**config.mk**
```make
export PLATFORM = asap7
export DESIGN_NAME = mealy_stream_ctrl
export DESIGN_NICKNAME = d
export VERILOG_FILES = /design/src/rtl/mealy_stream_ctrl.sv
export SDC_FILE = /design/constraint.sdc
export NUM_CORES = 1
export LEC_CHECK = 0
export ABC_AREA = 1
export BUFFER_PORTS_ARGS = -buffer_cell BUFx2_ASAP7_75t_R
export CAP_MARGIN = 20
export CORE_UTILIZATION = 48
export CORNER = TC
export DETAILED_ROUTE_END_ITERATION = 16
export PLACE_DENSITY = 0.74
export SETUP_SLACK_MARGIN = 15.0
export SLEW_MARGIN = 20
export SYNTH_ARGS = -nofsm -noshare
export SYNTH_HDL_FRONTEND = slang
export SYNTH_SLANG_ARGS = --single-unit
```
**constraint.sdc**
```tcl
# times in ps, capacitances in fF
create_clock -name clk -period 200 [get_ports clk]
set_input_delay 10 -clock clk [delete_from_list [all_inputs] [get_ports clk]]
set_output_delay 10 -clock clk [all_outputs]
set_load 10 [all_outputs]
```
**src/rtl/mealy_stream_ctrl.sv**
```systemverilog
// mealy_stream_ctrl
//   Sequencer for a Mealy sequence detector. A WIDTH-bit frame is latched
//   on an accepted start. The detector is then held in reset for one cycle,
//   and the frame is shifted MSB-first into the detector's P1 input, one bit
//   per clock. The block counts the cycles where the detector's z output is
//   high, records the bit index of the first hit, and pulses done at the end
//   of the frame.
//
// Ports
//   clk            rising-edge clock
//   reset          synchronous, active-low reset
//   start          begin a frame; sampled only in IDLE (start wins over abort)
//   abort          cancel the frame while in CLEAR/SHIFT
//   frame_in       frame data, latched on the accepted start
//   det_z          detector z output (combinational in P1)
//   det_bit        drives detector P1
//   det_rst        drives detector reset (active-high)
//   busy           high in CLEAR/SHIFT
//   done           one-cycle pulse in DONE
//   hit_count      saturating z count for the last/current frame
//   hit_any        at least one hit seen in the frame
//   first_hit_idx  bit index (0 = MSB) of the first hit, valid when hit_any=1
//   dbg_state      current FSM state (0 IDLE, 1 CLEAR, 2 SHIFT, 3 DONE)
//
// Handshake: start is a request with no ready. It is accepted only on an
// edge where the FSM is in IDLE, and busy rising on the next cycle
// acknowledges it. A start seen in any other state is dropped.
module mealy_stream_ctrl #(
  parameter int WIDTH = 12,
  parameter int CNT_W = 4,
  parameter int IDX_W = 4
) (
  input  logic             clk,
  input  logic             reset,
  input  logic             start,
  input  logic             abort,
  input  logic [WIDTH-1:0] frame_in,
  input  logic             det_z,
  output logic             det_bit,
  output logic             det_rst,
  output logic             busy,
  output logic             done,
  output logic [CNT_W-1:0] hit_count,
  output logic             hit_any,
  output logic [IDX_W-1:0] first_hit_idx,
  output logic [1:0]       dbg_state
);

  typedef enum logic [1:0] {
    IDLE  = 2'd0,
    CLEAR = 2'd1,
    SHIFT = 2'd2,
    DONE  = 2'd3
  } state_t;

  state_t           state, state_nxt;
  logic [WIDTH-1:0] shreg, shreg_nxt;
  logic [IDX_W-1:0] idx, idx_nxt;
  logic [CNT_W-1:0] cnt_nxt;
  logic             any_nxt;
  logic [IDX_W-1:0] first_nxt;
  logic             abort_q, abort_nxt;

  localparam logic [IDX_W-1:0] LAST_IDX = IDX_W'(WIDTH - 1);
  localparam logic [CNT_W-1:0] CNT_MAX  = {CNT_W{1'b1}};

  always_ff @(posedge clk) begin
    if (!reset) begin
      state         <= IDLE;
      shreg         <= '0;
      idx           <= '0;
      hit_count     <= '0;
      hit_any       <= 1'b0;
      first_hit_idx <= '0;
      abort_q       <= 1'b0;
    end else begin
      state         <= state_nxt;
      shreg         <= shreg_nxt;
      idx           <= idx_nxt;
      hit_count     <= cnt_nxt;
      hit_any       <= any_nxt;
      first_hit_idx <= first_nxt;
      abort_q       <= abort_nxt;
    end
  end

  always_comb begin
    state_nxt = state;
    shreg_nxt = shreg;
    idx_nxt   = idx;
    cnt_nxt   = hit_count;
    any_nxt   = hit_any;
    first_nxt = first_hit_idx;
    abort_nxt = 1'b0;
    case (state)
      IDLE: begin
        if (start) begin
          shreg_nxt = frame_in;
          idx_nxt   = '0;
          cnt_nxt   = '0;
          any_nxt   = 1'b0;
          first_nxt = '0;
          state_nxt = CLEAR;
        end
      end
      CLEAR: begin
        if (abort) begin
          state_nxt = IDLE;
          abort_nxt = 1'b1;
        end else begin
          state_nxt = SHIFT;
        end
      end
      SHIFT: begin
        if (abort) begin
          // The z seen on the abort cycle is dropped; partial results hold.
          state_nxt = IDLE;
          abort_nxt = 1'b1;
        end else begin
          if (det_z) begin
            if (hit_count != CNT_MAX) cnt_nxt = hit_count + 1'b1;
            if (!hit_any) begin
              any_nxt   = 1'b1;
              first_nxt = idx;
            end
          end
          shreg_nxt = shreg << 1;
          idx_nxt   = idx + 1'b1;
          if (idx == LAST_IDX) state_nxt = DONE;
        end
      end
      DONE: state_nxt = IDLE;
      default: state_nxt = IDLE;
    endcase
  end

  // The detector is held in reset while our own reset is low, for the CLEAR
  // cycle, and for the cycle after an abort so it never sees a stale prefix.
  assign det_rst   = ~reset | (state == CLEAR) | abort_q;
  assign det_bit   = (state == SHIFT) ? shreg[WIDTH-1] : 1'b0;
  assign busy      = (state == CLEAR) || (state == SHIFT);
  assign done      = (state == DONE);
  assign dbg_state = state;

endmodule
```
==> results of run 1 <==
==> metal layers <==
metal | vias up | global-route usage, % | wire length (µm)
M1 | 834 | - | -
M2 | 1027 | 14.6 | 185
M3 | 82 | 16.9 | 285
M4 | 22 | 1.96 | 31
M5 | 0 | 2.25 | 17
M6 | 0 | 0 | 0
M7 | - | 0 | 0
==> state kept, by name (all words and copies together) (netlist names) <==
signal,cells
idx,4
hit_count,4
shreg,12
abort_q,1
dbg_state,2
first_hit_idx,4
hit_any,1
==> stage by stage <==
| stage | total power, µW | hold slack [ps] | instance area, µm² | cells |
|---|---|---|---|---|
| 2_1_floorplan | 258 | 11.9 | 25.9 | 198 |
| 3_3_place_gp | 284 | 34.0 | 31.5 | 300 |
| 3_5_place_dp | 284 | 33.7 | 31.5 | 300 |
| 4_1_cts | 381 | 0.105 | 37.7 | 346 |
| 5_1_grt | 400 | 0.480 | 39.4 | 353 |
| 6_report | 390 | 3.63 | 39.4 | 353 |
==> what timing repair did <==
| action | in CTS | in global routing |
|---|---|---|
| resized for setup | 61 | 19 |
| cloned | 4 | 1 |
| hold buffers | 17 | 0 |
| pin swaps | 8 | 9 |
| setup buffers | 21 | 8 |
| setup endpoints to repair | 39 | 39 |
| endpoints found under the hold margin | 15 | 0 |
==> cell usage after synthesis (all sizes together) <==
master   n  area share, %
AOI21   26             12
AND2     5            2.0
AND3     4            1.4
OR3      1           0.36
AO21    19            6.8
BUF     11            5.5
INV     22            4.5
OAI21    9            4.3
NAND2   21            7.5
OA21     4            1.7
OR2     11            4.9
NAND3    8            5.2
DFFHQN  28             33
NOR2    29             11
==> cell families after synthesis <==
group / Yosys count
AOI/OAI and AO/OA: 58
and+or+nand+nor: 79
buffers and inverters: 33
DFF: 28
==> area by class of cell <==
type / instances / area [µm²]
clock buffers: 4 / 0.335
fillers: 217 / 10.7
inverters: 22 / 1.28
multi-input cells: 137 / 15.8
flip-flops and latches: 28 / 8.18
well taps: 52 / 1.52
repair buffers: 110 / 12.2
==> critical path, cell delays in order, from the launching register on <==
cell	delay, ps
DFFHQNx2	83
INVx8	15
BUFx6f	19
NOR2x2	9
OR3x1	32
BUFx6f	25
==> final timing paths <==
path / from / end / slack, ps / depth (start not counted)
setup reg to reg: dbg_state[1] / shreg[1] / -48 / 9
hold / removal: abort / abort_q / 4 / 4
hold reg to reg: first_hit_idx[2] / first_hit_idx[2] / 65 / 2
setup / recovery: dbg_state[1] / det_rst / -48 / 5
==> power groups by stage <==
stage	logic [µW]	clock network (µW)	registers, µW
3_5_place_dp	98.4	0	186
4_1_cts	126	76.9	178
6_report	136	75.7	179
2_1_floorplan	73.1	0	185
5_1_grt	140	80.6	179
3_3_place_gp	98.0	0	186
==> flow_metrics.env, run 1 <==
export IMPL_io_buffers=31
export IMPL_p_clk_share_pct=19.4
export IMPL_fin_util_pct=78.6
export IMPL_critPathRequiredTime_ps=190
export IMPL_crit_path_end_kind="primary output"
export IMPL_yosysWarnings=1
export IMPL_seqPwrFrac_pct=45.8
export IMPL_period_share_pct=124
export IMPL_rsz0062_at_grt="true"
export IMPL_worstPathArrival_ps=238
export IMPL_grt_pass1_wl_um=829
export IMPL_synth_compound_area_share_pct=25.0
export IMPL_p_switching_uw=121
export IMPL_synth_seq_area_share_pct=33.1
export IMPL_core_area_um2=50.0
export IMPL_grt_ovfl_total=0
export IMPL_wl_per_cell_um=1.47
export IMPL_p_int_uw=270
export IMPL_area_growth_pct=59.7
export IMPL_status="finished with violations"
export IMPL_fmax_mhz=4030
export IMPL_drt_pass1_iter_count=2
export IMPL_path_class="reg2out"
export IMPL_cts_sinks=28
export IMPL_antennaDiodeCount=0
export IMPL_yosys_register_bits=28
export IMPL_htree_levels=1
export IMPL_routed_wirelength_um=519
export IMPL_synth_comb_area_leader="simple AND/OR/NAND/NOR gates"
export IMPL_tightestPinTransition_ps=60.8
export IMPL_drv_slew=0
export IMPL_synthSimpleGateAreaFrac_pct=31.8
export IMPL_violations="setup timing"
export IMPL_setup_tns_ps=-1009
export IMPL_io_pins=32
export IMPL_startpoint_type="flip-flop"
export IMPL_vias=1965
export IMPL_syn_area_um2=24.6
export IMPL_powerDensity_nw_per_um2=9920
export IMPL_power_leakage_uw=0.0452
export IMPL_hpwl_um=331
export IMPL_irDropWorstVdd_uv=3450
export IMPL_clk_pin_slew_ps=49
export IMPL_pre_cts_ws_ps=-27.0
export IMPL_initial_core_util_pct=49.2
export IMPL_grt_pass1_vias=1921
export IMPL_cts_buffers=3
export IMPL_final_setup_worst_slack_ps=-48.4
export IMPL_dieArea_um2=84.0
export IMPL_max_cap_violations=0
export IMPL_final_common_cell="BUFx2"
export IMPL_syn_avg_cell_area_um2=0.124
export IMPL_clock_skew_ps=5.29
export IMPL_drc=0
export IMPL_synth_xor_area_share_pct=0
export IMPL_drtIter0Drc=30
export IMPL_min_path_type="in2reg"
export IMPL_slew_headroom_pct=81.0
export IMPL_synthAdderAreaFrac_pct=0
export IMPL_cts_max_path_buffers=2
export IMPL_postRouteAntennaNets=0
export IMPL_die_w_um=9.16
export IMPL_cts_root_buf="BUFx2"
export IMPL_setup_viol=33
export IMPL_die_h_um=9.16
export IMPL_hold_viol_final=0
export IMPL_via_per_inst=5.57
export IMPL_tritoncts="done"
export IMPL_synth_nets=215
export IMPL_grt_usage_pct=7.48
export IMPL_p_comb_share_pct=34.8
export IMPL_rows=26
export IMPL_final_cell_mix="BUFx2 (41), BUFx3 (35), DFFHQNx1 (27)"
export IMPL_clk_latency_ps=53
export IMPL_grt_start_max_net_pins=16
export IMPL_ys_types=24
export IMPL_switching_share_pct=30.9
export IMPL_layout_drive_gt1_share_pct=56.8
export IMPL_worst_path_max_fanout=4
export IMPL_gp_congestion=0.502
export IMPL_syn_inst=198
export IMPL_nNetsFinal=319
export IMPL_period_needed_ps=248
Power figures use the tool's default switching activity.
==> run 2, diff against run 1 <==
ABC_AREA = default   (was 1)
CORE_ASPECT_RATIO = 0.7   (was default)
CORE_UTILIZATION = 49   (was 48)
PLACE_DENSITY = 0.76   (was 0.74)
==> run 2 against run 1 <==
The run still ends with setup timing unresolved. Hold slack worse by 1.4 ps. Combinational power decreased by 31%. Worst setup slack better by 5.1 ps. Clock power fell by 7.8%. Global-route usage grew 1.3 points. First-iteration DRC count shrank 37%. Sequential cell count did not move. Register-to-register slack better by 16 ps. Sequential share of layout area grew 7.2 points. Critical endpoint unchanged.
==> flow_metrics.env, run 2 <==
export IMPL_powerDensity_nw_per_um2=11700
export IMPL_postRouteAntennaNets=0
export IMPL_drc=0
export IMPL_via_per_inst=6.54
export IMPL_fin_util_pct=74.7
export IMPL_io_pins=32
export IMPL_irDropWorstVdd_uv=3350
export IMPL_period_share_pct=122
export IMPL_dieArea_um2=71.3
export IMPL_grt_start_max_net_pins=17
export IMPL_min_from="frame_in[10]"
export IMPL_wl_m3_um=238
export IMPL_switching_share_pct=30.2
export IMPL_setup_tns_ps=-749
export IMPL_p_comb_share_pct=27.6
export IMPL_startpoint="dbg_state[1]"
export IMPL_slowest_delay_ps=63
export IMPL_startpoint_type="flip-flop"
export IMPL_reg2reg_from="dbg_state[1]"
export IMPL_rr_endpoint="hit_count[1]"
export IMPL_setup_viol=32
export IMPL_layout_drive_gt1_share_pct=61.2
export IMPL_crit_chain="BUFx3 -> BUFx6f -> INVx4 -> OA211x2 -> INVx2 -> BUFx6f"
export IMPL_final_common_cell="BUFx2"
export IMPL_path_class="reg2out"
export IMPL_synth_async_reset_ratio_pct=0
export IMPL_initial_core_util_pct=51.7
export IMPL_reg2reg_slack_ps=-32
export IMPL_gp_congestion=0.520
export IMPL_crit_path_end_kind="primary output"
export IMPL_core_area_um2=39.1
export IMPL_min_path_type="in2reg"
export IMPL_p_clk_share_pct=20.5
export IMPL_syn_avg_cell_area_um2=0.131
export IMPL_reg2reg_depth=7
export IMPL_cts_max_path_buffers=2
export IMPL_area_growth_pct=44.6
export IMPL_grt_usage_pct=8.80
export IMPL_grt_ovfl_total=0
export IMPL_wl_m4_um=51
export IMPL_die_w_um=9.67
export IMPL_min_to="shreg[10]"
export IMPL_routed_wirelength_um=483
export IMPL_synth_ff_type="DFFHQNx1"
export IMPL_tightestPinTransition_ps=55.4
export IMPL_worst_path_max_fanout=3
export IMPL_io_buffers=31
export IMPL_drtIter0Drc=19
export IMPL_p_int_uw=237
export IMPL_clock_skew_ps=6.55
export IMPL_clk_pin_slew_ps=50
export IMPL_die_h_um=7.37
export IMPL_largest_register_ffs=12
export IMPL_power_leakage_uw=0.0319
export IMPL_yosys_area_top_type_share_pct=40.4
export IMPL_seqPwrFrac_pct=51.9
export IMPL_yosysWarnings=1
export IMPL_fillers=154
export IMPL_syn_area_um2=20.2
export IMPL_cts_buffers=3
export IMPL_slew_headroom_pct=82.7
export IMPL_synth_nets=171
export IMPL_hold_viol_final=0
export IMPL_drt_pass1_iter_count=2
export IMPL_drv_slew=0
export IMPL_critPathRequiredTime_ps=190
export IMPL_period_needed_ps=243
export IMPL_grt_pass1_wl_um=769
export IMPL_critPathMostFrequentCell="BUFx6f"
export IMPL_wl_per_cell_um=1.79
export IMPL_hpwl_um=297
export IMPL_hold_path_depth=5
export IMPL_cts_sinks=28
export IMPL_htree_levels=1
export IMPL_cts_root_buf="BUFx2"
export IMPL_violations="setup timing"
export IMPL_clk_latency_ps=55
export IMPL_yosys_area_top_type="DFFHQNx1"
export IMPL_yosys_register_bits=28
export IMPL_syn_inst=154
export IMPL_antennaDiodeCount=0
export IMPL_synth_seq_area_share_pct=40.4
export IMPL_vias=1765
export IMPL_ys_types=28
export IMPL_rows=19
export IMPL_wl_m2_um=169
export IMPL_slowest_stage="DFFHQNx1"
export IMPL_worstPathArrival_ps=233
export IMPL_grt_pass1_vias=1708
export IMPL_status="finished with violations"
export IMPL_final_cell_mix="BUFx2 (40), DFFHQNx1 (28), INVx1 (24), BUFx3 (24), OA21x2 (18)"
export IMPL_max_cap_violations=0
export IMPL_largest_register="shreg"
export IMPL_final_setup_worst_slack_ps=-43.3
export IMPL_nNetsFinal=250
export IMPL_ys_top_cells_by_area="DFFHQNx1 (40%), OA222x2 (9.5%), OA21x2 (8.6%)"
export IMPL_synth_common_cells="DFFHQNx1 (28), INVx1 (28), OA21x2 (17), NOR2x1 (15), OA222x2 (11)"
export IMPL_p_switching_uw=103
export IMPL_fmax_mhz=4110
export IMPL_rsz0062_at_grt="true"
export IMPL_tritoncts="done"
[run 2: repair_timing]
| item | in CTS | in global routing |
|---|---|---|
| gates cloned | 2 | 0 |
| gates resized for setup | 42 | 9 |
| setup buffers | 12 | 4 |
| endpoints found under the setup margin | 36 | 37 |
| hold buffers | 16 | 1 |
| pin swaps | 5 | 7 |
| endpoints found under the hold margin | 20 | 1 |
[run 2: final cells by class]
class / count / area, µm² / area share (%)
timing repair buffer: 81 / 7.86 / 26.9
clock inverter: 1 / 0.0729 / 0.250
tap: 38 / 1.11 / 3.80
clock buffer: 3 / 0.219 / 0.749
sequential: 28 / 8.16 / 28.0
inverter: 30 / 1.53 / 5.24
multi-input combinational: 89 / 10.2 / 35.1
[run 2: worst max path at each step]
stage | endpoint | slack (ps) | cells after the start
4_1_cts | det_rst | -36 | 6
3_3_place_gp | idx[1] | -9 | 5
2_1_floorplan | shreg[10] | -16 | 6
5_1_grt | det_rst | -48 | 6
3_5_place_dp | idx[1] | -15 | 5
6_report | det_rst | -43 | 6
[run 2: per-stage QoR]
stage                     setup slack (ps)  cells  total power (µW)  hold slack, ps  instance area [µm²]
after global placement               -9.41    232               252            39.5                 24.5
after CTS                            -36.3    266               335            1.65                 28.5
after detailed placement             -14.5    232               253            40.2                 24.5
after global routing                 -48.0    270               347            1.92                 29.2
after floorplan                      -15.5    154               237            11.9                 20.4
final                                -43.3    270               340            2.22                 29.2
[run 2: cells by family (layout without fill, tap and decap cells)]
| group | Yosys count | in the layout | share of synthesized area, % |
|---|---|---|---|
| simple gates | 46 | 46 | 22.2 |
| xor+xnor | 2 | 2 | 1.59 |
| flops | 28 | 28 | 40.4 |
| compound gates | 40 | 41 | 24.6 |
| buf+inv | 38 | 115 | 11.2 |
[run 2: power by group through the flow]
stage / sequential [µW] / combinational [µW] / clock [µW]
detailed placement: 184 / 69.3 / 0
global route: 177 / 96.8 / 73.7
global placement: 184 / 68.0 / 0
floorplan: 184 / 53.1 / 0
finish: 176 / 93.9 / 69.8
CTS: 176 / 89.3 / 69.4
[run 2: critical path, delay by kind of cell, from the launching register on]
family / cells / cell delay, ps
DFF: 1 / 63
AOI/OAI and AO/OA: 1 / 33
buffers and inverters: 5 / 79
[run 2: layer usage]
layer | vias to the layer above | track usage (%) | part of all wire (%)
M5 | 0 | 3.90 | 5.0
M2 | 934 | 18.6 | 35
M1 | 686 | - | -
M3 | 118 | 17.7 | 49
M7 | - | 0 | 0
M4 | 27 | 2.89 | 11
M6 | 0 | 0 | 0
==> run 3, diff against run 2 <==
CELL_PAD_IN_SITES_DETAIL_PLACEMENT = 0   (was default)
CELL_PAD_IN_SITES_GLOBAL_PLACEMENT = 1   (was default)
CORE_UTILIZATION = 39   (was 49)
HOLD_SLACK_MARGIN = 15.0   (was default)
PLACE_DENSITY = default   (was 0.76)
PLACE_DENSITY_LB_ADDON = 0.1   (was default)
RECOVER_POWER = 25   (was default)
==> run 3 against run 2 <==
The flow still finishes with violations (setup timing). Largest cell class unchanged. Via count down 4.1%. Register-to-register slack worse by 4 ps. Sequential share of layout area down 1.0 points. Hold slack better by 18 ps. Sequential power about the same. First-iteration DRC count down 58%. Fmax up 3.3%. Routed wire length down 11%. Worst setup slack better by 7.7 ps. Clock-buffer cell count unchanged.
==> flow_metrics.env, run 3 (synthesized netlist as in run 2, its figures left out) <==
export IMPL_status="finished with violations"
export IMPL_violations="setup timing"
export IMPL_io_pins=32
export IMPL_tightestPinTransition_ps=51.5
export IMPL_grt_usage_pct=6.72
export IMPL_max_cap_violations=0
export IMPL_final_setup_worst_slack_ps=-35.6
export IMPL_critPathMostFrequentCell="BUFx6f"
export IMPL_fin_util_pct=59.9
export IMPL_p_switching_uw=103
export IMPL_p_int_uw=242
export IMPL_register_area_um2=8.18
export IMPL_fillers=283
export IMPL_fmax_mhz=4240
export IMPL_crit_chain="BUFx6f -> BUFx4f -> INVx8 -> OR3x1 -> BUFx6f -> OA222x2 -> NOR2x1"
export IMPL_worstPathArrival_ps=275
export IMPL_wl_m2_um=193
export IMPL_crit_path_end_kind="flip-flop"
export IMPL_clk_pin_slew_ps=50
export IMPL_die_h_um=8.02
export IMPL_wl_per_cell_um=1.47
export IMPL_wl_m4_um=26
export IMPL_cts_max_path_buffers=2
export IMPL_routed_wirelength_um=428
export IMPL_antennaDiodeCount=0
export IMPL_vias=1693
export IMPL_grt_pass1_wl_um=752
export IMPL_min_path_type="in2reg"
export IMPL_core_area_um2=50.7
export IMPL_area_growth_pct=50.4
export IMPL_grt_ovfl_total=0
export IMPL_grt_start_max_net_pins=17
export IMPL_fin_hold_ws_ps=20.2
export IMPL_period_share_pct=118
export IMPL_largest_register_ffs=12
export IMPL_p_comb_share_pct=28.6
export IMPL_drtIter0Drc=8
export IMPL_slowest_stage="DFFHQNx1"
export IMPL_worst_path_max_fanout=13
export IMPL_p_clk_share_pct=20.3
export IMPL_path_class="reg2reg"
export IMPL_tritoncts="done"
export IMPL_final_cells=291
export IMPL_drv_slew=0
export IMPL_dieArea_um2=85.0
export IMPL_seqPwrFrac_pct=51.2
export IMPL_drc=0
export IMPL_rsz0062_at_grt="true"
export IMPL_nNetsFinal=265
export IMPL_final_cell_mix="BUFx2 (57), DFFHQNx1 (27), INVx1 (24), BUFx3 (24), OA21x2 (18)"
export IMPL_reg2reg_slack_ps=-36
export IMPL_largest_register="shreg"
export IMPL_pre_cts_ws_ps=-31.2
export IMPL_io_buffers=31
export IMPL_cts_root_buf="BUFx2"
export IMPL_die_w_um=10.6
export IMPL_drt_pass1_iter_count=4
export IMPL_cts_buffers=3
export IMPL_gp_congestion=0.532
export IMPL_grt_pass1_vias=1793
export IMPL_final_common_cell="BUFx2"
export IMPL_via_per_inst=5.82
export IMPL_placed_cells=241
export IMPL_startpoint_type="flip-flop"
export IMPL_layout_drive_gt1_share_pct=64.4
export IMPL_slew_headroom_pct=83.9
export IMPL_setup_viol=32
export IMPL_switching_share_pct=29.7
export IMPL_slowest_delay_ps=63
export IMPL_htree_levels=1
export IMPL_rows=22
export IMPL_wl_m3_um=190
export IMPL_irDropWorstVdd_uv=4590
export IMPL_hold_viol_final=0
export IMPL_cts_sinks=28
export IMPL_multi_input_area_um2=10.2
export IMPL_clock_skew_ps=5.32
export IMPL_initial_core_util_pct=39.8
export IMPL_hpwl_um=292
export IMPL_power_leakage_uw=0.0325
export IMPL_clk_latency_ps=53
export IMPL_postRouteAntennaNets=0
export IMPL_period_needed_ps=236
export IMPL_powerDensity_nw_per_um2=11400
export IMPL_critPathRequiredTime_ps=239
run 3: power groups by stage:
stage | combinational (µW) | sequential (µW) | clock [µW]
2_1_floorplan | 53.1 | 184 | 0
3_3_place_gp | 70.9 | 184 | 0
3_5_place_dp | 71.4 | 184 | 0
4_1_cts | 96.9 | 176 | 70.8
5_1_grt | 103 | 177 | 75.5
6_report | 98.6 | 176 | 69.8
run 3: worst paths after layout:
| kind | end | cells after the start | from |
|---|---|---|---|
| setup / recovery | shreg[11] | 7 | dbg_state[0] |
| hold / removal | shreg[1] | 6 | frame_in[1] |
| setup reg to reg | shreg[11] | 7 | dbg_state[0] |
| hold reg to reg | shreg[6] | 2 | shreg[5] |
run 3: area by class of cell:
class,instances,share of cell area (%)
multi-input cells,89,33.7
well taps,44,4.22
inverters,30,5.04
repair buffers,96,29.1
flip-flops and latches,28,26.9
clock inverters,1,0.240
clock buffers,3,0.720
run 3: metrics by stage:
step | total power [µW] | instance area [µm²] | TNS, ps
after floorplan | 237 | 20.4 | -206
after global placement | 255 | 25.0 | -523
final | 345 | 30.4 | -843
after global routing | 355 | 30.4 | -1026
after detailed placement | 256 | 25.0 | -616
after CTS | 344 | 30.1 | -784
run 3: critical path: cells and delay by family (launching register included):
family          cells  cell delay [ps]
compound gates      1               34
flops               1               63
simple gates        2               42
buf+inv             4               78
run 3: timing repair:
item                                   4_1_cts  5_1_grt
setup buffers                               11        1
pin swaps                                    7        2
setup endpoints to repair                   38       38
endpoints found under the hold margin       27        0
resized for setup                           39        8
hold buffers                                33        0
gates cloned                                 1        0
run 3: routing by layer:
metal	global-route usage (%)	vias to the layer above	part of all wire, %
M7	0	-	0
M6	0	0	0
M5	1.97	0	4.0
M4	2.25	22	6.1
M3	12.9	72	44
M2	15.7	883	45
M1	-	716	-
